--- src/rtl/ha_array_reducer.sv ---
// Consumer end of the 8x8 approximate-multiplier half-adder array.
// It captures four (t, b) array pairs and folds them into one product over four cycles.
module ha_array_reducer #(
    parameter bit SATURATE = 1'b1,
    parameter int OUT_W    = 16
) (
    input  logic             clk,
    input  logic             rst_n,
    input  logic             in_valid,
    output logic             in_ready,
    input  logic [8:0]       ha_array_0_t,
    input  logic [8:0]       ha_array_1_t,
    input  logic [8:0]       ha_array_2_t,
    input  logic [8:0]       ha_array_3_t,
    input  logic [6:0]       ha_array_0_b,
    input  logic [6:0]       ha_array_1_b,
    input  logic [6:0]       ha_array_2_b,
    input  logic [6:0]       ha_array_3_b,
    output logic             out_valid,
    input  logic             out_ready,
    output logic [OUT_W-1:0] product,
    output logic             ovf
);

    localparam int ACC_W = 18;             // holds 86615 without wrapping
    localparam int EXT_W = ACC_W + OUT_W;

    typedef enum logic [1:0] {IDLE, ACC, DONE} state_t;

    state_t           state_q, state_d;
    logic [1:0]       count_q, count_d;
    logic [ACC_W-1:0] acc_q, acc_d;
    logic [3:0][8:0]  t_q, t_d;
    logic [3:0][6:0]  b_q, b_d;
    logic [OUT_W-1:0] product_q, product_d;
    logic             ovf_q, ovf_d;

    logic             accept;
    logic [9:0]       v_sel;
    logic [ACC_W-1:0] contrib;
    logic [ACC_W-1:0] sum;
    logic [EXT_W-1:0] sum_ext;
    logic             sum_ovf;
    logic [OUT_W-1:0] sum_final;

    assign in_ready = (state_q == IDLE) | ((state_q == DONE) & out_ready);
    assign accept   = in_valid & in_ready;

    // Array value t + 4*b, then shifted to its weight 4^count in the product.
    assign v_sel   = 10'(t_q[count_q]) + {1'b0, b_q[count_q], 2'b00};
    assign contrib = {8'd0, v_sel} << {count_q, 1'b0};
    assign sum     = acc_q + contrib;

    assign sum_ext   = EXT_W'(sum);
    assign sum_ovf   = |sum_ext[EXT_W-1:OUT_W];
    assign sum_final = (SATURATE && sum_ovf) ? '1 : sum_ext[OUT_W-1:0];

    always_comb begin
        state_d   = state_q;
        count_d   = count_q;
        acc_d     = acc_q;
        t_d       = t_q;
        b_d       = b_q;
        product_d = product_q;
        ovf_d     = ovf_q;

        case (state_q)
            IDLE: begin
                if (accept) state_d = ACC;
            end
            ACC: begin
                acc_d   = sum;
                count_d = count_q + 2'd1;
                if (count_q == 2'd3) begin
                    product_d = sum_final;
                    ovf_d     = sum_ovf;
                    state_d   = DONE;
                end
            end
            DONE: begin
                if (out_ready) state_d = accept ? ACC : IDLE;
            end
            default: state_d = IDLE;
        endcase

        // A pop in DONE restarts accumulation in the same cycle as the hand-off.
        if (accept) begin
            t_d     = {ha_array_3_t, ha_array_2_t, ha_array_1_t, ha_array_0_t};
            b_d     = {ha_array_3_b, ha_array_2_b, ha_array_1_b, ha_array_0_b};
            acc_d   = '0;
            count_d = 2'd0;
        end
    end

    // NOTE: state updates use <= so every register samples pre-edge values; = here would race.
    always_ff @(posedge clk or negedge rst_n) begin
        if (!rst_n) begin
            state_q   <= IDLE;
            count_q   <= 2'd0;
            acc_q     <= '0;
            t_q       <= '0;
            b_q       <= '0;
            product_q <= '0;
            ovf_q     <= 1'b0;
        end else begin
            state_q   <= state_d;
            count_q   <= count_d;
            acc_q     <= acc_d;
            t_q       <= t_d;
            b_q       <= b_d;
            product_q <= product_d;
            ovf_q     <= ovf_d;
        end
    end

    assign out_valid = (state_q == DONE);
    assign product   = product_q;
    assign ovf       = ovf_q;

endmodule
--- config.mk ---
export PLATFORM = ihp-sg13g2
export DESIGN_NAME = ha_array_reducer
export DESIGN_NICKNAME = d
export VERILOG_FILES = /design/src/rtl/ha_array_reducer.sv
export SDC_FILE = /design/constraint.sdc
export NUM_CORES = 1
export LEC_CHECK = 0
export BUFFER_PORTS_ARGS = -buffer_cell sg13g2_buf_2
export CORE_MARGIN = 22
export CORE_UTILIZATION = 61
export DETAILED_ROUTE_END_ITERATION = 8
export PLACE_DENSITY = 0.95
export SLEW_MARGIN = 15
export SYNTH_ARGS = -nofsm -noshare
export SYNTH_HDL_FRONTEND = slang
export SYNTH_SLANG_ARGS = --single-unit
--- constraint.sdc ---
create_clock -name clk -period 7.3 [get_ports clk]
set_clock_uncertainty 0.15 [all_clocks]
set_input_delay 1.095 -clock clk [delete_from_list [all_inputs] [get_ports clk]]
set_output_delay 1.095 -clock clk [all_outputs]
set_load 0.01 [all_outputs]
==> metrics <==
Post-synth top flop dfrbpq_1; Slew @ Worst Pin 0.385 ns; RR Startpoint count_q[0]$_DFFE_PN0P_; Worst setup EP type register; first-pass GRT wire length 33.5 mm; Via-to-Cell Ratio 6.81; slowest stage delay, CP 0.35 ns; WS Path Type register to register; CTS H-tree lvls 4; post-layout utilization of the core 0.688; crit-path cells buf_1, buf_1, mux4_1, nand2_1, a221oi_1, a21oi_1, and2_1, a221oi_1, a21o_1, a21o_1, o21ai_1, a21o_2, a221oi_1, o21ai_1, mux2_1, nand3_1, buf_1, o21ai_1; Min-Delay Startpoint product[2]$_DFFE_PN0P_; failing checks max-fanout violations; core box area 17700 um^2; Yosys top cell by area dfrbpq_1; cell count after synthesis 625; Hold Crit Endpoint product[2]$_DFFE_PN0P_; diodes inserted 0; pins over their fanout limit 1; Crit-path slowest cell a221oi_1; Post-DRT Antenna Nets 0; Clock transition at path regs 0.04 ns; Crit path required time 7.36 ns; # DRC 0; CTS tree built; reg-to-reg slack, setup 2.92 ns; # Taps 0; setup_tns 0 ns; routed wire length per instance 28.9 um; post-CTS sizing 0; CTS root buf buf_4; top-area cell type share of the netlist area 0.459; reg2reg end ovf$_DFFE_PN0P_; hold-fix buffers at CTS 0; status finished, violations left; Ports 87; # setup viols final 0; number of setup buffers added after CTS 0; synth unique cells 32; cts bufs inserted 17; initial detailed-routing violation count 367; Post-Syn Area 11000 um^2; fillcell total 791; worst r2r path cells 18; crit path max fanout 8; number of global-route vias before repair 5057; Initial Util 0.621; Post-Syn Area per Cell 17.6 um^2; worst hold-check path type register to register; area delta synth->final 10.8%; Slew headroom 0.847; Startpoint Class register; Max Transition Viols Final 0; final hold violation count 0; Die H 178 um; GRT overflow 0; WL final 21.5 mm; DR pass1 iterations 5; arrival time at the worst endpoint 4.44 ns; top post-synthesis cells by area dfrbpq_1 (46%), mux2_1 (11%), mux4_1 (4.8%); share of cells above drive strength 1 0.142; initial antenna violation count 0; HPWL after DPL 17.4 mm; global placement routability congestion 0.565; worst-case clock buffer depth 2; Period minus WS final 4.38 ns; TritonCTS Sinks 103; Skew-Pair Late Insertion Delay 0.34 ns; RSZ-0062 raised after global routing false; pin count of the biggest net entering global routing 17; Final Cycle Share 0.601; cell row count 35; Vias 5070; Syn Nets 693; Hold Path Depth 2; Die Span X 178 um; Peak Freq 0.228 GHz; #FFs+latches synth 103; nets 806; Total Routing Usage GR 0.0924; Die ar. 31800 um^2; Port-buffer cells 86; register area share after synthesis 0.459; Max Cap Viol 0; Synthesis Warnings 1
how the worst max path moves through the flow:
stage / slack, ns / start / end
4_1_cts: 3.00 / count_q[0]$_DFFE_PN0P_ / ovf$_DFFE_PN0P_
3_5_place_dp: 3.05 / count_q[0]$_DFFE_PN0P_ / ovf$_DFFE_PN0P_
3_3_place_gp: 3.35 / count_q[0]$_DFFE_PN0P_ / ovf$_DFFE_PN0P_
6_report: 2.92 / count_q[0]$_DFFE_PN0P_ / ovf$_DFFE_PN0P_
2_1_floorplan: 4.28 / count_q[0]$_DFFE_PN0P_ / product[10]$_DFFE_PN0P_
5_1_grt: 2.65 / count_q[0]$_DFFE_PN0P_ / product[13]$_DFFE_PN0P_
sequential cells by signal, summed over array words and instances (netlist names):
signal / count
ovf: 1
acc_q: 18
state_q: 2
t_q: 36
count_q: 2
product: 16
b_q: 28
worst max-delay path: cells and delay by family, from the launching register on:
| kind | cells | cell delay (ns) |
|---|---|---|
| buffers and inverters | 3 | 0.77 |
| flip-flops | 1 | 0.29 |
| multiplexers | 2 | 0.52 |
| AO/OA/AOI/OAI | 10 | 2.15 |
| AND/OR/NAND/NOR | 3 | 0.36 |
synthesized netlist by cell type (2+ instances only):
library cell  number
a21o_1            11
a21oi_1           36
a221oi_1          14
a22oi_1           22
and2_1            13
and3_1             2
buf_1             28
buf_2              5
buf_4              5
buf_8              3
dfrbpq_1         103
inv_1             33
mux2_1            67
mux4_1            14
nand2_1           53
nand2b_1           8
nand3_1           21
nand3b_1           8
nor2_1            39
nor2b_1           12
nor3_1            10
nor4_1             4
o21ai_1           49
or2_1             12
or3_1              4
xnor2_1           30
xor2_1            14
per-stage QoR:
stage | hold WS [ns] | worst slack, ns | cell area (um^2) | instances
finish | 0.153 | 2.92 | 12200 | 745
global route | 0.163 | 2.65 | 12200 | 745
CTS | 0.153 | 3.00 | 12200 | 745
detailed placement | 0.140 | 3.05 | 11700 | 719
global placement | 0.125 | 3.35 | 11700 | 719
floorplan | 0.130 | 4.28 | 11000 | 625
cells in the final DEF, fill, tap and decap left out, types with 2 or more instances in the layout:
cell type	Yosys	final
inv_1	33	42
buf_2	5	86
o21ai_1	49	49
nor4_1	4	4
a221oi_1	14	14
nor3_1	10	10
nor2_1	39	39
buf_8	3	16
a21o_1	11	11
or2_1	12	12
nand3_1	21	21
xor2_1	14	14
mux4_1	14	14
a22oi_1	22	22
dfrbpq_1	103	103
xnor2_1	30	30
and3_1	2	2
buf_1	28	49
nor2b_1	12	12
a21oi_1	36	36
and2_1	13	13
nand2b_1	8	8
mux2_1	67	67
or3_1	4	4
nand2_1	53	53
nand3b_1	8	8
cell families after synthesis:
group                     synth area share
DFF                                  0.459
xor gates and xnor gates            0.0581
muxes                                0.159
and+or+nand+nor                      0.147
AOI/OAI and AO/OA                    0.126
buffers and inverters               0.0519
final cells by class:
type	instances	area, um^2	share of cell area
repair buffers	135	1140	0.0932
clock buffers	17	392	0.0322
clock inverters	9	49.0	0.00402
flip-flops and latches	103	5050	0.414
multi-input cells	448	5390	0.442
inverters	33	180	0.0147
metal layers:
| metal | up-vias | GRT usage | routed length (um) |
|---|---|---|---|
| Metal1 | 2522 | - | - |
| Metal2 | 2304 | 0.243 | 11100 |
| Metal3 | 241 | 0.136 | 9060 |
| Metal4 | 3 | 0.00506 | 1290 |
| Metal5 | - | 0 | 11 |
Power is left out: the tool's default activity adds up to more than one toggle a clock period on the data nets, which glitch-free logic cannot reach.
